$ cat config.mk
export PLATFORM = ihp-sg13g2
export DESIGN_NAME = piso_serializer
export DESIGN_NICKNAME = d
export VERILOG_FILES = /design/src/rtl/piso_pkg.sv /design/src/rtl/piso_bit_cnt.sv /design/src/rtl/piso_serializer.sv
export SDC_FILE = /design/constraint.sdc
export NUM_CORES = 1
export LEC_CHECK = 0
export BUFFER_PORTS_ARGS = -buffer_cell sg13g2_buf_4
export CORE_AREA = 17 17 80 83
export CTS_BUF_LIST = sg13g2_buf_8
export DETAILED_ROUTE_END_ITERATION = 10
export DIE_AREA = 0 0 97 100
export GPL_ROUTABILITY_DRIVEN = 0
export PLACE_DENSITY = 0.71
export SYNTH_ARGS = -nofsm -noshare
export SYNTH_HDL_FRONTEND = slang
export SYNTH_SLANG_ARGS = --single-unit
$ cat constraint.sdc
create_clock -name clk -period 1.33 [get_ports clk]
set_input_delay 0 -clock clk [delete_from_list [all_inputs] [get_ports clk]]
set_output_delay 0 -clock clk [all_outputs]
set_load 0.02 [all_outputs]
$ cat src/rtl/piso_pkg.sv
// piso_pkg: shared types for the PISO serializer.
//   STATE_W  - width of the serializer state encoding
//   state_t  - serializer states (IDLE, SHIFT, PARITY, DONE)
package piso_pkg;

    localparam int unsigned STATE_W = 2;

    typedef enum logic [STATE_W-1:0] {
        IDLE   = 2'd0,
        SHIFT  = 2'd1,
        PARITY = 2'd2,
        DONE   = 2'd3
    } state_t;

endpackage

$ cat src/rtl/piso_bit_cnt.sv
// piso_bit_cnt: bit-position counter for the PISO serializer.
//   clk, reset (async, active-high), en (clock enable)
//   clear  - zero the counter on the next enabled edge (has priority)
//   inc    - advance the counter on the next enabled edge
//   last_c - combinational flag: counter is on the final bit (WIDTH-1)
module piso_bit_cnt #(
    parameter int unsigned WIDTH = 8
) (
    input  logic clk,
    input  logic reset,
    input  logic en,
    input  logic clear,
    input  logic inc,
    output logic last_c
);

    localparam int unsigned CNT_W = $clog2(WIDTH + 1);

    logic [CNT_W-1:0] count;

    // Saturating guard keeps the count within 0..WIDTH even if inc is misused.
    always_ff @(posedge clk or posedge reset) begin
        if (reset) begin
            count <= '0;
        end else if (en) begin
            if (clear) begin
                count <= '0;
            end else if (inc && (count < CNT_W'(WIDTH))) begin
                count <= count + CNT_W'(1);
            end
        end
    end

    assign last_c = (count == CNT_W'(WIDTH - 1));

endmodule

$ cat src/rtl/piso_serializer.sv
// piso_serializer: parallel-in / serial-out word serializer.
//   Parameters: WIDTH (bits per word, 2..32), MSB_FIRST (1: MSB first, 0: LSB first)
//   Inputs : clk, reset (async, active-high), en (clock enable),
//            load_valid, load_data[WIDTH-1:0]
//   Outputs: load_ready (IDLE only), sout, sout_valid, busy (not IDLE),
//            done (one enabled cycle at end of word)
//   Optional: define PISO_PARITY_EN to append an even-parity bit after the data.
module piso_serializer
    import piso_pkg::*;
#(
    parameter int unsigned WIDTH     = 8,
    parameter bit          MSB_FIRST = 1'b1
) (
    input  logic             clk,
    input  logic             reset,
    input  logic             en,
    input  logic             load_valid,
    input  logic [WIDTH-1:0] load_data,
    output logic             load_ready,
    output logic             sout,
    output logic             sout_valid,
    output logic             busy,
    output logic             done
);

    state_t           state;
    logic [WIDTH-1:0] shreg;
    logic [WIDTH-1:0] shreg_next;
    logic             accept_c;
    logic             cnt_inc_c;
    logic             cnt_last_c;
`ifdef PISO_PARITY_EN
    logic             parity_q;
`endif

    // Bit that leaves the word first for the configured order.
    function automatic logic head_bit(input logic [WIDTH-1:0] w);
        head_bit = MSB_FIRST ? w[WIDTH-1] : w[0];
    endfunction

    assign accept_c  = (state == IDLE) && load_valid;
    assign cnt_inc_c = (state == SHIFT) && !cnt_last_c;

    // Rotate so the next bit to send sits at the head position.
    always_comb begin
        if (MSB_FIRST) begin
            shreg_next = {shreg[WIDTH-2:0], shreg[WIDTH-1]};
        end else begin
            shreg_next = {shreg[0], shreg[WIDTH-1:1]};
        end
    end

    piso_bit_cnt #(
        .WIDTH (WIDTH)
    ) u_bit_cnt (
        .clk    (clk),
        .reset  (reset),
        .en     (en),
        .clear  (accept_c),
        .inc    (cnt_inc_c),
        .last_c (cnt_last_c)
    );

    // Serializer FSM; the counter holds the index of the bit now on sout.
    always_ff @(posedge clk or posedge reset) begin
        if (reset) begin
            state      <= IDLE;
            shreg      <= '0;
            sout       <= 1'b0;
            sout_valid <= 1'b0;
            busy       <= 1'b0;
            done       <= 1'b0;
            load_ready <= 1'b1;
`ifdef PISO_PARITY_EN
            parity_q   <= 1'b0;
`endif
        end else if (en) begin
            case (state)
                IDLE: begin
                    if (load_valid) begin
                        state      <= SHIFT;
                        shreg      <= load_data;
                        sout       <= head_bit(load_data);
                        sout_valid <= 1'b1;
                        busy       <= 1'b1;
                        load_ready <= 1'b0;
`ifdef PISO_PARITY_EN
                        parity_q   <= ^load_data;
`endif
                    end
                end
                SHIFT: begin
                    if (cnt_last_c) begin
`ifdef PISO_PARITY_EN
                        state      <= PARITY;
                        sout       <= parity_q;
                        sout_valid <= 1'b1;
`else
                        state      <= DONE;
                        sout       <= 1'b0;
                        sout_valid <= 1'b0;
                        done       <= 1'b1;
`endif
                    end else begin
                        shreg <= shreg_next;
                        sout  <= head_bit(shreg_next);
                    end
                end
`ifdef PISO_PARITY_EN
                PARITY: begin
                    state      <= DONE;
                    sout       <= 1'b0;
                    sout_valid <= 1'b0;
                    done       <= 1'b1;
                end
`endif
                DONE: begin
                    state      <= IDLE;
                    done       <= 1'b0;
                    busy       <= 1'b0;
                    load_ready <= 1'b1;
                end
                default: begin
                    state      <= IDLE;
                    sout       <= 1'b0;
                    sout_valid <= 1'b0;
                    done       <= 1'b0;
                    busy       <= 1'b0;
                    load_ready <= 1'b1;
                end
            endcase
        end
    end

endmodule

$ cat ihp-sg13g2_excerpts/config.mk
# Excerpt of ihp-sg13g2/config.mk
# A value set with ?= is a default, which the design's own settings replace.
export DONT_USE_CELLS += \
sg13g2_lgcp_1 \
sg13g2_sighold \
sg13g2_slgcp_1 \
sg13g2_dfrbp_2
export CORE_MARGIN ?= 17.5
export PLACE_DENSITY ?= 0.65
export MIN_ROUTING_LAYER    ?= Metal2
export MAX_ROUTING_LAYER    ?= Metal5
$ cat ihp-sg13g2_excerpts/tech.lef
# Excerpt of ihp-sg13g2/lef/sg13g2_tech.lef
LAYER Metal1
  TYPE ROUTING ;
  DIRECTION HORIZONTAL ;
  PITCH 0.42 ;
  WIDTH 0.16 ;
END Metal1
LAYER Metal2
  TYPE ROUTING ;
  DIRECTION VERTICAL ;
  PITCH 0.48 ;
  WIDTH 0.20 ;
END Metal2
LAYER Metal3
  TYPE ROUTING ;
  DIRECTION HORIZONTAL ;
  PITCH 0.42 ;
  WIDTH 0.20 ;
END Metal3
LAYER Metal4
  TYPE ROUTING ;
  DIRECTION VERTICAL ;
  PITCH 0.48 ;
  WIDTH 0.20 ;
END Metal4
LAYER Metal5
  TYPE ROUTING ;
  DIRECTION HORIZONTAL ;
  PITCH 0.42 ;
  WIDTH 0.20 ;
END Metal5
# Excerpt of ihp-sg13g2/lef/sg13g2_stdcell.lef
SITE CoreSite
  CLASS CORE ;
  SIZE 0.48 BY 3.78 ;
END CoreSite
$ cat ihp-sg13g2_excerpts/setRC.tcl
# Excerpt of ihp-sg13g2/setRC.tcl
# kohm/um and pF/um, for estimates until the routed wires are extracted.
set_layer_rc -layer Metal2 -resistance 2.53519E-03 -capacitance 1.69121E-04
set_layer_rc -layer Metal3 -resistance 1.54329E-03 -capacitance 1.82832E-04
set_layer_rc -layer Metal4 -resistance 6.31424E-04 -capacitance 1.66454E-04
set_layer_rc -layer Metal5 -resistance 6.84051E-04 -capacitance 8.57431E-05
set_wire_rc -signal -resistance 2.07259E-03 -capacitance 1.73072E-04
set_wire_rc -clock -resistance 2.48603E-03 -capacitance 1.44812E-04
$ cat ihp-sg13g2_excerpts/cells.lib
/* An excerpt, not the whole library; the values are those that the flow read. Cells: for some kinds
   of gate, the type with the most instances after synthesis of run 1. Some cells of the worst setup
   path after synthesis of run 1 are included. Some of that path's arcs have their delay table, with
   only the index points near the path's slews and loads. Where several tables fit an arc's edges,
   the slowest sets its delay; tables that set no delay on this path are left out. Further tables
   are examples, with their first few index points only. Everything else is left out. */
/* ihp-sg13g2/lib/sg13g2_stdcell_typ_1p20V_25C.lib */
library (sg13g2_stdcell_typ_1p20V_25C) {
  delay_model : table_lookup;
  capacitive_load_unit (1,pf);
  leakage_power_unit : "1pW";
  time_unit : "1ns";
  voltage_unit : "1V";
  input_threshold_pct_fall : 50;
  input_threshold_pct_rise : 50;
  nom_temperature : 25;
  nom_voltage : 1.2;
  output_threshold_pct_fall : 50;
  output_threshold_pct_rise : 50;
  slew_lower_threshold_pct_fall : 20;
  slew_lower_threshold_pct_rise : 20;
  slew_upper_threshold_pct_fall : 80;
  slew_upper_threshold_pct_rise : 80;
  operating_conditions (sg13g2_stdcell_typ_1p20V_25C) {
    process : 1;
    temperature : 25;
    voltage : 1.2;
  }
  power_lut_template (POWER_7x7ds1) {
    variable_1 : input_transition_time;
    variable_2 : total_output_net_capacitance;
  }
  lu_table_template (TIMING_DELAY_7x7ds1) {
    variable_1 : input_net_transition;
    variable_2 : total_output_net_capacitance;
  }
  power_lut_template (passive_POWER_7x1ds1) {
    variable_1 : input_transition_time;
  }
  cell (sg13g2_a21oi_1) {
    area : 9.072;
    cell_leakage_power : 114.477;
    pin (Y) {
      direction : "output";
      function : "!((A1*A2)+B1)";
    }
    pin (A1) {
      direction : "input";
      capacitance : 0.00301392;
    }
    pin (A2) {
      direction : "input";
      capacitance : 0.00304949;
    }
    pin (B1) {
      direction : "input";
      capacitance : 0.00287829;
    }
  }
  cell (sg13g2_buf_16) {
    area : 45.36;
    pin (X) {
      direction : "output";
      function : "A";
      timing () {
        related_pin : "A";
        timing_sense : positive_unate;
        timing_type : combinational;
        cell_fall (TIMING_DELAY_7x7ds1) {
          index_1 ("0.0186, 0.0966, 0.174");
          index_2 ("0.001, 0.3744");
          values ( \
            "0.0631229, 0.12956", \
            "0.100157, 0.167888", \
            "0.124746, 0.194519" \
          );
        }
      }
    }
    pin (A) {
      direction : "input";
      capacitance : 0.0170499;
    }
  }
  cell (sg13g2_buf_8) {
    area : 23.5872;
    pin (X) {
      direction : "output";
      function : "A";
      timing () {
        related_pin : "A";
        timing_sense : positive_unate;
        timing_type : combinational;
        cell_fall (TIMING_DELAY_7x7ds1) {
          index_1 ("0.0186, 0.0966");
          index_2 ("0.001, 0.1872");
          values ( \
            "0.0630408, 0.128584", \
            "0.100198, 0.166951" \
          );
        }
      }
    }
    pin (A) {
      direction : "input";
      capacitance : 0.00856578;
    }
  }
  cell (sg13g2_dfrbpq_1) {
    area : 48.9888;
    cell_leakage_power : 510.516;
    pin (Q) {
      direction : "output";
      function : "IQ";
      timing () {
        related_pin : "CLK";
        timing_sense : non_unate;
        timing_type : rising_edge;
        cell_fall (TIMING_DELAY_7x7ds1) {
          index_1 ("0.0186, 0.0966, 0.174");
          index_2 ("0.001, 0.0234");
          values ( \
            "0.154285, 0.209118", \
            "0.191894, 0.246853", \
            "0.217177, 0.272107" \
          );
        }
      }
    }
    pin (CLK) {
      direction : "input";
      capacitance : 0.00276968;
      internal_power () {
        rise_power (passive_POWER_7x1ds1) {
          index_1 ("0.0186, 0.0966, 0.174");
          values ( \
            "0.0110468, 0.0106605, 0.0106869" \
          );
        }
      }
    }
    pin (D) {
      direction : "input";
      capacitance : 0.00141962;
    }
    pin (RESET_B) {
      direction : "input";
      capacitance : 0.00508666;
    }
    ff (IQ,IQN) {
      clear : "RESET_B'";
      clocked_on : "CLK";
      next_state : "D";
    }
  }
  cell (sg13g2_inv_1) {
    area : 5.4432;
    cell_leakage_power : 63.0032;
    pin (Y) {
      direction : "output";
      function : "!(A)";
    }
    pin (A) {
      direction : "input";
      capacitance : 0.00286745;
    }
  }
  cell (sg13g2_mux2_1) {
    area : 18.144;
    cell_leakage_power : 246.339;
    pin (X) {
      direction : "output";
      function : "(!S*A0)+(S*A1)";
      timing () {
        related_pin : "S";
        timing_sense : negative_unate;
        timing_type : combinational;
        when : "(A0 * !A1)";
        cell_rise (TIMING_DELAY_7x7ds1) {
          index_1 ("0.0186, 0.0966");
          index_2 ("0.001, 0.0234");
          values ( \
            "0.115562, 0.184804", \
            "0.148863, 0.218209" \
          );
        }
      }
      internal_power () {
        related_pin : "S";
        rise_power (POWER_7x7ds1) {
          index_1 ("0.0186, 0.0966");
          index_2 ("0.001, 0.0234, 0.039");
          values ( \
            "0.00907677, 0.00945737, 0.00948487", \
            "0.00898543, 0.00934673, 0.00940513" \
          );
        }
      }
    }
    pin (A0) {
      direction : "input";
      capacitance : 0.00278055;
    }
    pin (A1) {
      direction : "input";
      capacitance : 0.00288461;
    }
    pin (S) {
      direction : "input";
      capacitance : 0.00505031;
    }
  }
  cell (sg13g2_nand2b_2) {
    area : 14.5152;
    pin (Y) {
      direction : "output";
      function : "!(!A_N*B)";
      timing () {
        related_pin : "A_N";
        timing_sense : positive_unate;
        timing_type : combinational;
        cell_fall (TIMING_DELAY_7x7ds1) {
          index_1 ("0.0186, 0.0966");
          index_2 ("0.001, 0.0468, 0.078");
          values ( \
            "0.0842136, 0.188233, 0.254974", \
            "0.122387, 0.226631, 0.293458" \
          );
        }
      }
    }
    pin (A_N) {
      direction : "input";
      capacitance : 0.00219968;
    }
    pin (B) {
      direction : "input";
      capacitance : 0.00561566;
    }
  }
  cell (sg13g2_o21ai_1) {
    area : 9.072;
    cell_leakage_power : 126.64;
    pin (Y) {
      direction : "output";
      function : "!((A1+A2)*B1)";
    }
    pin (A1) {
      direction : "input";
      capacitance : 0.00337155;
    }
    pin (A2) {
      direction : "input";
      capacitance : 0.0033406;
    }
    pin (B1) {
      direction : "input";
      capacitance : 0.00320963;
    }
  }
  cell (sg13g2_or2_1) {
    area : 9.072;
    pin (X) {
      direction : "output";
      function : "(A+B)";
      timing () {
        related_pin : "A";
        timing_sense : positive_unate;
        timing_type : combinational;
        cell_fall (TIMING_DELAY_7x7ds1) {
          index_1 ("0.0186, 0.0966");
          index_2 ("0.001, 0.0234");
          values ( \
            "0.0927283, 0.157376", \
            "0.122088, 0.187558" \
          );
        }
      }
    }
    pin (A) {
      direction : "input";
      capacitance : 0.00246875;
    }
    pin (B) {
      direction : "input";
      capacitance : 0.00229712;
    }
  }
}
# --- After elaboration in Yosys (flattened, before gate mapping) ---
# Index checks and enable logic that the tools add are counted.
totals:
  output_inout_bits: 5
  regBits: 19
classes:
  reduce_logical: 14
  n_eq_ne: 6
  n_lt_le_gt_ge: 1
  add_sub_neg: 1
  muxes: 19
  bitwise_logic: 3
op_table:
  columns: ["op", "count"]
  rows:
  - ["$mux 8", 2]
  - ["$pmux 8 s2", 1]
  - ["$reduce_and 3->1", 4]
  - ["$mux 4", 2]
  - ["$reduce_and 4->1", 2]
  - ["$mux 1", 6]
  - ["$ne 2x2->1 const B", 3]
  - ["$pmux 1 s2", 3]
  - ["$pmux 1 s3", 2]
  - ["$add 4x1->4 const B", 1]
  - ["$eq 4x3->1 const B", 1]
  - ["$lt 4x4->1 const B", 1]
  - ["$mux 2", 2]
  - ["$pmux 2 s2", 1]
  - ["$reduce_bool 2->1", 2]
  - ["$logic_and 1x1->1", 3]
  - ["$not 1->1", 3]
  - ["$eq 2x1->1 const B", 1]
  - ["$eq 2x2->1 const B", 1]
  - ["$logic_not 2->1", 1]
  - ["$reduce_and 2->1", 1]
  - ["$logic_not 1->1", 1]

# --- Depth between registers and ports, before layout ---
# Gate-level depths: netlist of run 1.
logic_depth:
  ltp_word: 6
  mapped_depth: 6
  depth_no_buf: 4

# --- By module ---
# Synthesis of run 1 repeated with hierarchy kept, for this count alone.
unflattened:
  cells_unflattened: 99
  area_unflattened_um2: 1761.6
by_module_without_submodules:
  columns: ["module", "instances", "cells_per_inst", "area_per_inst_um2"]
  rows:
  - ["piso_serializer", 1, 71, 1348.0]
  - ["piso_bit_cnt", 1, 28, 413.6]

# --- Worst setup path before layout of run 1 ---
# No wires, ideal clock.
synth_timing:
  path_kind: "reg-to-reg"
  from: "register state[1]"
  to: "register shreg[0]"
  stages_incl_launch_ff: 7
  t_required_ps: 1212
  setup_slack_ps: 401
  path_buffers: 2
  arrival_ps: 812
  cell_sequence: "dfrbpq_1 -> buf_16 -> nand2b_2 -> or2_1 -> nand2b_2 -> buf_8 -> mux2_1"
synth_between:
  elab_chain_len: 3
  word_cells_on_any_way: 7
synth_rtl:
  columns: ["item", "line", "rtl"]
  rows:
  - ["from (decl)", "piso_serializer.sv:26", "state_t state;"]
  - ["from (signal assigned)", "piso_serializer.sv:67", "state <= IDLE;"]
  - ["from (signal assigned)", "piso_serializer.sv:81", "state <= SHIFT;"]
  - ["from (signal assigned)", "piso_serializer.sv:99", "state <= DONE;"]
  - ["$eq 2x1->1 or $logic_not 2->1 (tied branches)", "piso_serializer.sv:78", "case (state)"]
  - ["$ne 2x2->1 (no line) or $reduce_bool 2->1 (tied branches)", null, null]
  - ["$reduce_and 4->1 (no line)", null, null]
  - ["to (signal assigned)", "piso_serializer.sv:82", "shreg <= load_data;"]
  - ["to (signal assigned)", "piso_serializer.sv:105", "shreg <= shreg_next;"]
  - ["to (decl)", "piso_serializer.sv:27", "logic [WIDTH-1:0] shreg;"]
# Several ways; a longest one is shown, not always the timed one.
# A chain may end at the register's enable or synchronous reset.

# --- Worst setup path in the final report of run 1 ---
layout_timing:
  from: "register u_bit_cnt.count[0]"
  to: "register shreg[1]"
layout_between:
  elab_chain_len: 3
layout_rtl:
  columns: ["item", "line", "rtl"]
  rows:
  - ["from (decl)", "piso_bit_cnt.sv:19", "logic [CNT_W-1:0] count;"]
  - ["from (signal assigned)", "piso_bit_cnt.sv:29", "count <= count + CNT_W'(1);"]
  - ["$eq 4x3->1", "piso_bit_cnt.sv:34", "assign last_c = (count == CNT_W'(WIDTH - 1));"]
  - ["$ne 2x2->1 (no line)", null, null]
  - ["$reduce_and 4->1 (no line)", null, null]
# Every way passes these cells.

# --- Cells and area after synthesis of run 1, for the excerpt's cell types ---
synth_cell_usage:
  columns: ["lib_cell", "count", "total_area_um2"]
  rows:
  - ["dfrbpq_1", 19, 930.8]
  - ["mux2_1", 14, 254.0]
  - ["a21oi_1", 8, 72.6]
  - ["inv_1", 8, 43.5]
  - ["o21ai_1", 7, 63.5]
  - ["nand2b_2", 2, 29.0]
  - ["buf_16", 1, 45.4]
  - ["buf_8", 1, 23.6]
  - ["or2_1", 1, 9.1]
  - ["types not in the excerpt (16)", 30, 295.6]
  - ["total", 91, 1767.1]

# --- Worst setup path after synthesis of run 1, arc by arc ---
# No wires, ideal clock.
synth_path_start:
  path_kind: "reg-to-reg"
  launch_clk_at_ns: 0.0000
synth_path_arcs:
  columns: ["lib_cell", "pins", "edge_in_out", "input_transition_ns", "fanout", "output_load_pF", "arc_delay_ns", "t_out_ns"]
  rows:
  - ["dfrbpq_1", "CLK->Q", "rise->fall", 0.0000, 1, 0.0168, 0.1839, 0.1839]
  - ["buf_16", "A->X", "fall->fall", 0.0597, 10, 0.0287, 0.0876, 0.2715]
  - ["nand2b_2", "A_N->Y", "fall->fall", 0.0227, 3, 0.0088, 0.1039, 0.3754]
  - ["or2_1", "A->X", "fall->fall", 0.0421, 2, 0.0053, 0.1141, 0.4895]
  - ["nand2b_2", "A_N->Y", "fall->fall", 0.0348, 1, 0.0084, 0.1090, 0.5985]
  - ["buf_8", "A->X", "fall->fall", 0.0462, 9, 0.0416, 0.0906, 0.6891]
  - ["mux2_1", "S->X", "fall->rise", 0.0318, 1, 0.0014, 0.1225, 0.8116]
synth_capture:
  arrival_ns: 0.8116
  t_required_ns: 1.2122
  setup_slack_ns: 0.4006

==> impl_metrics.py, run 1 <==
metrics = {
    "run": {
        "max_cap_violations": 0,
    },
    "pwr": {
        "power.switching_mw": 0.559,
        "pwr-share-clk_pct": 17.8,
        "p_seq_share_pct": 52.4,
        "power_density_nw_per_um2": 1130,
        "p_int_mw": 1.80,
        "power.leakage_nw": 119,
        "swShare_pct": 23.7,
        "ir_drop_uv": 7510,
        "total_power_mw": 2.36,
        "pwr-share-comb_pct": 29.8,
    },
    "detailed_routing": {
        "ant_nets": 0,
        "metal2Wirelength_um": 1440,
        "drt-initial-drc-count": 24,
        "drtPass1Iterations": 3,
        "wl_metal3_um": 1170,
        "drc": 0,
        "drt-total-wl_um": 2660,
        "wl_metal4_um": 44,
        "vias": 701,
        "via_per_inst": 5.99,
        "wl_per_cell_um": 22.7,
    },
    "yosys": {
        "yosysWarnings": 1,
        "synth_fp_nets": 103,
        "syn_area_um2": 1770,
        "yosysSeqAreaShare_pct": 52.7,
        "synth_cell_types": 25,
        "avgSynthCellArea_um2": 19.4,
        "ys_ff_latch": 19,
        "netlist_instances": 91,
    },
    "sta": {
        "period_needed_ns": 1.10,
        "max_freq_ghz": 0.913,
        "slew_violations": 0,
        "setup_tns_ns": 0,
        "rsz0062_at_grt": "no",
        "setup_viol": 0,
        "hold_viol_final": 0,
        "worst_slew_pin_slew_ns": 0.201,
        "finClkSkew_ns": 0.00245,
        "slew_headroom_pct": 92.0,
        "fin_ws_ns": 0.235,
        "finalCritPeriodShare_pct": 82.3,
        "fanout_violations": 0,
    },
    "clock_network": {
        "cts_tree": "done",
        "cts.htree.levels": 2,
        "cts_buffer_depth": 2,
        "cts_buffers": 5,
        "cts_setup_buffers": 0,
        "clock_sinks": 19,
        "cts_resized": 0,
        "root_buffer": "buf_8",
        "ctsHoldBuffers": 0,
        "cts.clk_slew.worst_paths_ns": 0.03,
        "insertion_delay_ns": 0.14,
    },
    "setup_path": {
        "required_ns": 1.35,
        "crit_path_end_kind": "register",
        "worst-path-max-fanout": 8,
        "crit_arrival_ns": 1.12,
        "cp-start-kind": "register",
        "critPathKind": "reg2reg",
    },
    "placed_design": {
        "io_buffers": 16,
        "dp.cells": 111,
        "hpwl_um": 2130,
        "place_ws_ns": 0.235,
    },
    "grt": {
        "antenna_found_initial": 0,
        "grt_pass1_vias": 760,
        "track_usage_pct": 4.48,
        "grt_pass1_wl_um": 4470,
        "grt_max_degree": 9,
        "grt-ovfl-total": 0,
    },
    "floorplanning": {
        "start_util_pct": 46.8,
        "rows": 16,
        "taps": 0,
        "fp.dieW_um": 97,
        "io_pins": 17,
        "die_height_um": 100,
        "core_um2": 3770,
        "dieArea_um2": 9700,
    },
    "status": {
        "status": "finished, final reports clean",
    },
    "layout": {
        "layout-drive-gt1-share_pct": 20.5,
        "diodes": 0,
        "syn2layout_area_growth_pct": 18.2,
        "fillers": 208,
        "multi_input_area_um2": 693,
        "nNetsFinal": 130,
        "seqCellArea_um2": 931,
        "final_cells": 117,
    },
    "worst_hold_path": {
        "worstHoldPathType": "in2reg",
    },
}
worst paths after layout:
kind,from,to,slack [ns],cells past startpoint
min in group asynchronous,reset,state[1],0.21,2
setup reg to reg,u_bit_cnt.count[0],shreg[1],0.23,5
hold reg to reg,done,done,0.28,2
setup / recovery,u_bit_cnt.count[0],shreg[1],0.23,5
hold / removal,en,state[0],0.05,2
max in group asynchronous,reset,u_bit_cnt.count[1],0.85,3
kinds of logic after synthesis:
kind of cell           share of synthesized area, %
flip-flops                                     52.7
multiplexers                                   14.4
buffers and inverters                          8.11
AO/OA/AOI/OAI                                  11.0
AND/OR/NAND/NOR                                13.9
cell type report:
type	count	area share (%)
Sequential cell	19	44.6
Multi-Input combinational cell	59	33.2
Timing Repair Buffer	25	14.2
Clock buffer	5	5.65
Inverter	8	2.09
Clock inverter	1	0.261
worst max-delay path: stages, from the launching register on:
cell      delay (ns)
dfrbpq_1        0.18
nor2b_2         0.17
nand4_1         0.19
nand2b_2        0.15
buf_1           0.12
mux2_1          0.16
cells in the mapped netlist (all sizes together):
cell type / count / area, µm²
a21oi: 8 / 72.6
and4: 1 / 14.5
and3: 1 / 12.7
or2: 1 / 9.07
buf: 5 / 99.8
inv: 8 / 43.5
mux2: 14 / 254
dfrbpq: 19 / 931
nand4: 2 / 21.8
o21ai: 7 / 63.5
a221oi: 1 / 14.5
nand2b: 5 / 56.2
a22oi: 4 / 43.4
nor3: 1 / 9.07
nor2: 1 / 7.26
nand3: 3 / 27.2
nor2b: 3 / 30.8
nand2: 4 / 29.0
and2: 3 / 27.2
metal layers:
| layer | share of wire (%) | vias up | global-route usage [%] |
|---|---|---|---|
| Metal1 | - | 387 | - |
| Metal5 | 0 | - | 0 |
| Metal4 | 1.7 | 0 | 0.213 |
| Metal2 | 54 | 306 | 11.6 |
| Metal3 | 44 | 8 | 6.87 |
per-stage QoR:
stage                     hold WS (ns)  util, %  area (µm²)
after CTS                       0.0478     55.3        2090
after floorplan                  0.109        -        1770
after global routing            0.0718     55.3        2090
final                           0.0529     55.3        2090
after global placement           0.190     52.1        1970
after detailed placement         0.196     52.1        1970
power by group through the flow:
stage	clock, mW	sequential [mW]	combinational [mW]
2_1_floorplan	0	1.24	0.559
3_3_place_gp	0	1.23	0.689
3_5_place_dp	0	1.24	0.710
4_1_cts	0.432	1.24	0.713
5_1_grt	0.454	1.26	0.781
6_report	0.421	1.24	0.703
state kept, by name, summed over array words and instances (netlist names):
| name | flops |
|---|---|
| done | 1 |
| busy | 1 |
| state | 2 |
| sout_valid | 1 |
| load_ready | 1 |
| u_bit_cnt.count | 4 |
| sout | 1 |
| shreg | 8 |
layout by cell type (no fill, tap or decap):
cell type,n
and4_1,1
a22oi_1,4
o21ai_1,7
or2_1,1
nor2b_2,1
and2_1,3
nor2b_1,2
nor2_1,1
dfrbpq_1,19
nand3_1,3
nand2b_1,3
buf_4,16
a21oi_1,8
and3_1,1
nor3_1,1
a221oi_1,1
buf_1,9
nand2_1,4
inv_1,9
buf_8,5
mux2_1,14
nand2b_2,2
nand4_1,2
(Power assumes the default switching activity.)
==> run 2: changes to the inputs <==
PLACE_DENSITY = 0.74   (was 0.71)
clock period = 0.95 ns   (was 1.33 ns; I/O delays follow)
==> impl_metrics.py, run 2 (synthesis results as in run 1) <==
metrics = {
    "sta": {
        "setup_viol": 0,
        "setup_tns_ns": 0,
        "slew_headroom_pct": 90.4,
        "max_freq_ghz": 1.08,
        "worst_slew_pin_slew_ns": 0.240,
        "hold_ws_ns": 0.0791,
        "rsz0062_at_grt": "yes",
        "hold_viol_final": 0,
        "finalCritPeriodShare_pct": 97.7,
        "period_needed_ns": 0.928,
        "fin_ws_ns": 0.0216,
        "finClkSkew_ns": 0.00267,
        "slew_violations": 0,
        "fanout_violations": 0,
    },
    "pwr": {
        "power_density_nw_per_um2": 1590,
        "total_power_mw": 3.52,
        "ir_drop_uv": 8030,
        "power.leakage_nw": 113,
    },
    "layout": {
        "regMostFlops": "shreg",
        "seqCellArea_um2": 933,
        "fillers": 204,
        "layout-drive-gt1-share_pct": 23.6,
        "fin_area_um2": 2220,
        "multi_input_area_um2": 697,
        "largest_reg_flops": 8,
        "nNetsFinal": 140,
        "syn2layout_area_growth_pct": 25.5,
        "layout_commonest_cell": "dfrbpq_1",
        "diodes": 0,
        "final_cells": 127,
        "top_regs": "shreg x8, u_bit_cnt.count x4, state x2",
        "fin_util_pct": 58.8,
        "final_cell_mix": "dfrbpq_1, buf_4, buf_1",
    },
    "floorplanning": {
        "taps": 0,
        "io_pins": 17,
        "fp.dieW_um": 97,
        "rows": 16,
        "core_um2": 3770,
        "die_height_um": 100,
        "start_util_pct": 46.8,
        "dieArea_um2": 9700,
    },
    "placed_design": {
        "dp.cells": 115,
        "place_ws_ns": -0.0165,
        "hpwl_um": 2260,
        "dpl_cell_area_um2": 2000,
        "io_buffers": 16,
    },
    "setup_path": {
        "crit_arrival_ns": 0.95,
        "required_ns": 0.97,
        "crit_path_top_delay_cell": "dfrbpq_1",
        "critical_path_buf_inv_count": 1,
        "path_cells": "nand2b_2, or2_1, nand2b_2, buf_8, mux2_1",
        "crit_top_cell": "nand2b_2",
        "critPathKind": "reg2reg",
        "crit_path_end_kind": "register",
        "critPathTopFamily": "simple AND/OR/NAND/NOR gates",
        "worst-path-max-fanout": 4,
        "critPathMaxStageDelay_ns": 0.20,
        "cp-start-kind": "register",
    },
    "clock_network": {
        "cts_buffer_depth": 2,
        "clock_sinks": 19,
        "insertion_delay_ns": 0.14,
        "cts_buffers": 5,
        "ctsHoldBuffers": 0,
        "cts.clk_slew.worst_paths_ns": 0.03,
        "root_buffer": "buf_8",
        "cts_tree": "done",
        "cts.htree.levels": 2,
    },
    "detailed_routing": {
        "drc": 0,
        "drtPass1Iterations": 4,
        "ant_nets": 0,
        "drt-total-wl_um": 2980,
        "via_per_inst": 6.02,
        "vias": 765,
        "drt-initial-drc-count": 35,
        "wl_per_cell_um": 23.5,
    },
    "run": {
        "max_cap_violations": 0,
    },
    "grt": {
        "track_usage_pct": 4.76,
        "grt-ovfl-total": 0,
        "grt_pass1_wl_um": 4540,
        "grt_pass1_vias": 748,
        "grt_max_degree": 9,
        "antenna_found_initial": 0,
    },
    "status": {
        "status": "finished, final reports clean",
    },
    "worst_hold_path": {
        "worstHoldPathType": "in2reg",
    },
}
[run 2: layout make-up]
| class | instances | share of cell area [%] |
|---|---|---|
| Inverter | 8 | 1.96 |
| Sequential cell | 19 | 42.1 |
| Multi-Input combinational cell | 59 | 31.4 |
| Clock buffer | 5 | 5.32 |
| Clock inverter | 1 | 0.245 |
| Timing Repair Buffer | 35 | 19.0 |
[run 2: final timing paths]
check                           slack (ns)        from  cells past startpoint                 end
worst min register to register        0.29        done                      2                done
worst max register to register        0.02    state[1]                      5            shreg[0]
min in group asynchronous             0.13       reset                      2  u_bit_cnt.count[1]
worst min-delay path                  0.08  load_valid                      3            state[0]
max in group asynchronous             0.51       reset                      3                sout
worst max-delay path                  0.02    state[1]                      5            shreg[0]
[run 2: worst register-to-register path, stage by stage, from the launching register on]
cell	delay, ns
dfrbpq_1	0.20
nand2b_2	0.12
or2_1	0.12
nand2b_2	0.14
buf_8	0.10
mux2_1	0.13
[run 2: repair_timing]
action                     4_1_cts  5_1_grt
setup buffers                    0        6
hold endpoints to repair         0        0
gates cloned                     0        0
setup endpoints to repair        4       10
resized for setup                0        7
pin swaps                        1        0
[run 2: layer usage]
layer,up-vias,global-route usage [%],wire (µm)
Metal1,404,-,-
Metal2,346,13.1,1710
Metal3,15,6.87,1240
Metal4,0,0,37
Metal5,-,0,0
[run 2: power breakdown]
| group | internal [mW] | switching, mW |
|---|---|---|
| sequential | 1.59 | 0.138 |
| combinational | 0.691 | 0.506 |
| clock | 0.390 | 0.210 |
| total | 2.67 | 0.854 |
==> run 3: changes to the inputs <==
CORE_AREA = unset   (was 17 17 80 83)
CORE_MARGIN = 17   (was unset)
CORE_UTILIZATION = 40   (was unset)
DIE_AREA = unset   (was 0 0 97 100)
PLACE_DENSITY = 0.67   (was 0.74)
==> impl_metrics.py, run 3 (synthesis results as in run 1) <==
metrics = {
    "sta": {
        "fanout_violations": 0,
        "hold_viol_final": 0,
        "rsz0062_at_grt": "yes",
        "max_freq_ghz": 1.09,
        "period_needed_ns": 0.918,
        "hold_ws_ns": 0.0339,
        "worst_slew_pin_slew_ns": 0.200,
        "slew_headroom_pct": 92.0,
        "finalCritPeriodShare_pct": 96.7,
        "slew_violations": 0,
        "setup_viol": 0,
        "finClkSkew_ns": 0.00224,
        "fin_ws_ns": 0.0315,
    },
    "detailed_routing": {
        "drtPass1Iterations": 4,
        "vias": 711,
        "drt-total-wl_um": 2840,
        "via_per_inst": 5.83,
        "wl_per_cell_um": 23.3,
        "drc": 0,
        "drt-initial-drc-count": 78,
        "ant_nets": 0,
    },
    "floorplanning": {
        "die_height_um": 100,
        "taps": 0,
        "fp.dieW_um": 100,
        "io_pins": 17,
        "rows": 17,
        "start_util_pct": 41.8,
        "dieArea_um2": 10100,
        "core_um2": 4230,
    },
    "grt": {
        "metal3_usage_pct": 6.71,
        "grt-busiest-layer": "Metal2",
        "track_usage_pct": 4.48,
        "antenna_found_initial": 0,
        "grt_max_degree": 9,
        "metal4_usage_pct": 0,
        "grtUsagemetal2_pct": 11.9,
        "grt_pass1_vias": 761,
        "grt_pass1_wl_um": 4520,
        "grt-ovfl-total": 0,
    },
    "setup_path": {
        "critPathMaxStageDelay_ns": 0.20,
        "cp-startpoint": "state[1]",
        "worst-path-max-fanout": 8,
        "cp-start-kind": "register",
        "critPathKind": "reg2reg",
        "crit_path_end_kind": "register",
        "rr_startpoint": "state[1]",
        "path_cells": "nand2b_2, or2_1, nand2b_2, buf_8, mux2_1",
        "required_ns": 0.97,
        "crit_path_top_delay_cell": "dfrbpq_1",
        "crit_top_cell": "nand2b_2",
        "crit_arrival_ns": 0.94,
    },
    "placed_design": {
        "dp.cells": 114,
        "io_buffers": 16,
        "dpl_cell_area_um2": 2010,
        "place_ws_ns": 0.00813,
        "hpwl_um": 2160,
    },
    "run": {
        "max_cap_violations": 0,
    },
    "layout": {
        "layout-drive-gt1-share_pct": 26.2,
        "final_cell_mix": "dfrbpq_1, buf_4, mux2_1",
        "layout_commonest_cell": "dfrbpq_1",
        "diodes": 0,
        "largest_reg_flops": 8,
        "fin_area_um2": 2160,
        "top_regs": "shreg x8, u_bit_cnt.count x4, state x2",
        "final_cells": 122,
        "syn2layout_area_growth_pct": 22.3,
        "nNetsFinal": 135,
        "regMostFlops": "shreg",
    },
    "clock_network": {
        "cts_buffers": 5,
        "cts_buffer_depth": 2,
        "insertion_delay_ns": 0.14,
        "cts.clk_slew.worst_paths_ns": 0.03,
        "clock_sinks": 19,
        "root_buffer": "buf_8",
        "cts.htree.levels": 2,
        "cts_tree": "done",
    },
    "status": {
        "status": "finished, final reports clean",
    },
    "worst_hold_path": {
        "min-delay-start": "en",
        "worstHoldPathType": "in2reg",
    },
    "pwr": {
        "ir_drop_uv": 6840,
        "power.leakage_nw": 145,
        "total_power_mw": 3.44,
        "power_density_nw_per_um2": 1590,
    },
}
[run 3: cell count changes in the layout (fill, tap and decap cells not counted)]
cell and change:
buf_1 -7, buf_2 +3, buf_8 -2, buf_4 +1
[run 3: area by class of cell]
class	instances	area (µm²)
multi-input combinational	59	697
fill	242	2060
clock inverter	1	5.44
inverter	8	43.5
clock buffer	5	118
timing repair buffer	30	365
sequential	19	933
[run 3: what timing repair did]
item / 4_1_cts / 5_1_grt
hold buffers: 0 / 0
resized for setup: 0 / 6
setup endpoints to repair: 0 / 14
setup buffers: 0 / 2
[run 3: where the power goes]
part	internal (mW)	switching, mW	total [mW]
Sequential	1.59	0.130	1.72
Clock	0.390	0.212	0.602
Combinational	0.634	0.481	1.12
[run 3: per-stage QoR]
| stage | utilization, % | TNS (ns) |
|---|---|---|
| after detailed placement | 47.5 | 0 |
| after global routing | 51.1 | -0.0423 |
| after floorplan | - | 0 |
| after CTS | 50.4 | 0 |
| after global placement | 47.5 | 0 |
| final | 51.1 | 0 |
[run 3: worst paths after layout]
path                       depth (start not counted)  slack (ns)        to
hold reg to reg                                    2        0.28      done
setup reg to reg                                   5        0.03  shreg[1]
hold / removal                                     2        0.03      done
setup / recovery                                   5        0.03  shreg[1]
min in group asynchronous                          2        0.19  state[0]
max in group asynchronous                          3        0.49      busy
[run 3: critical path, delay by kind of cell, from the launching register on]
kind / cells / cell delay [ns]
and+or+nand+nor: 3 / 0.37
muxes: 1 / 0.14
DFF: 1 / 0.20
buffers and inverters: 1 / 0.10
[run 3: routing by layer]
metal / wire length (µm) / up-vias / part of all wire (%)
Metal5: 0 / - / 0
Metal4: 55 / 0 / 1.9
Metal3: 1190 / 6 / 42
Metal2: 1600 / 309 / 56
Metal1: - / 396 / -
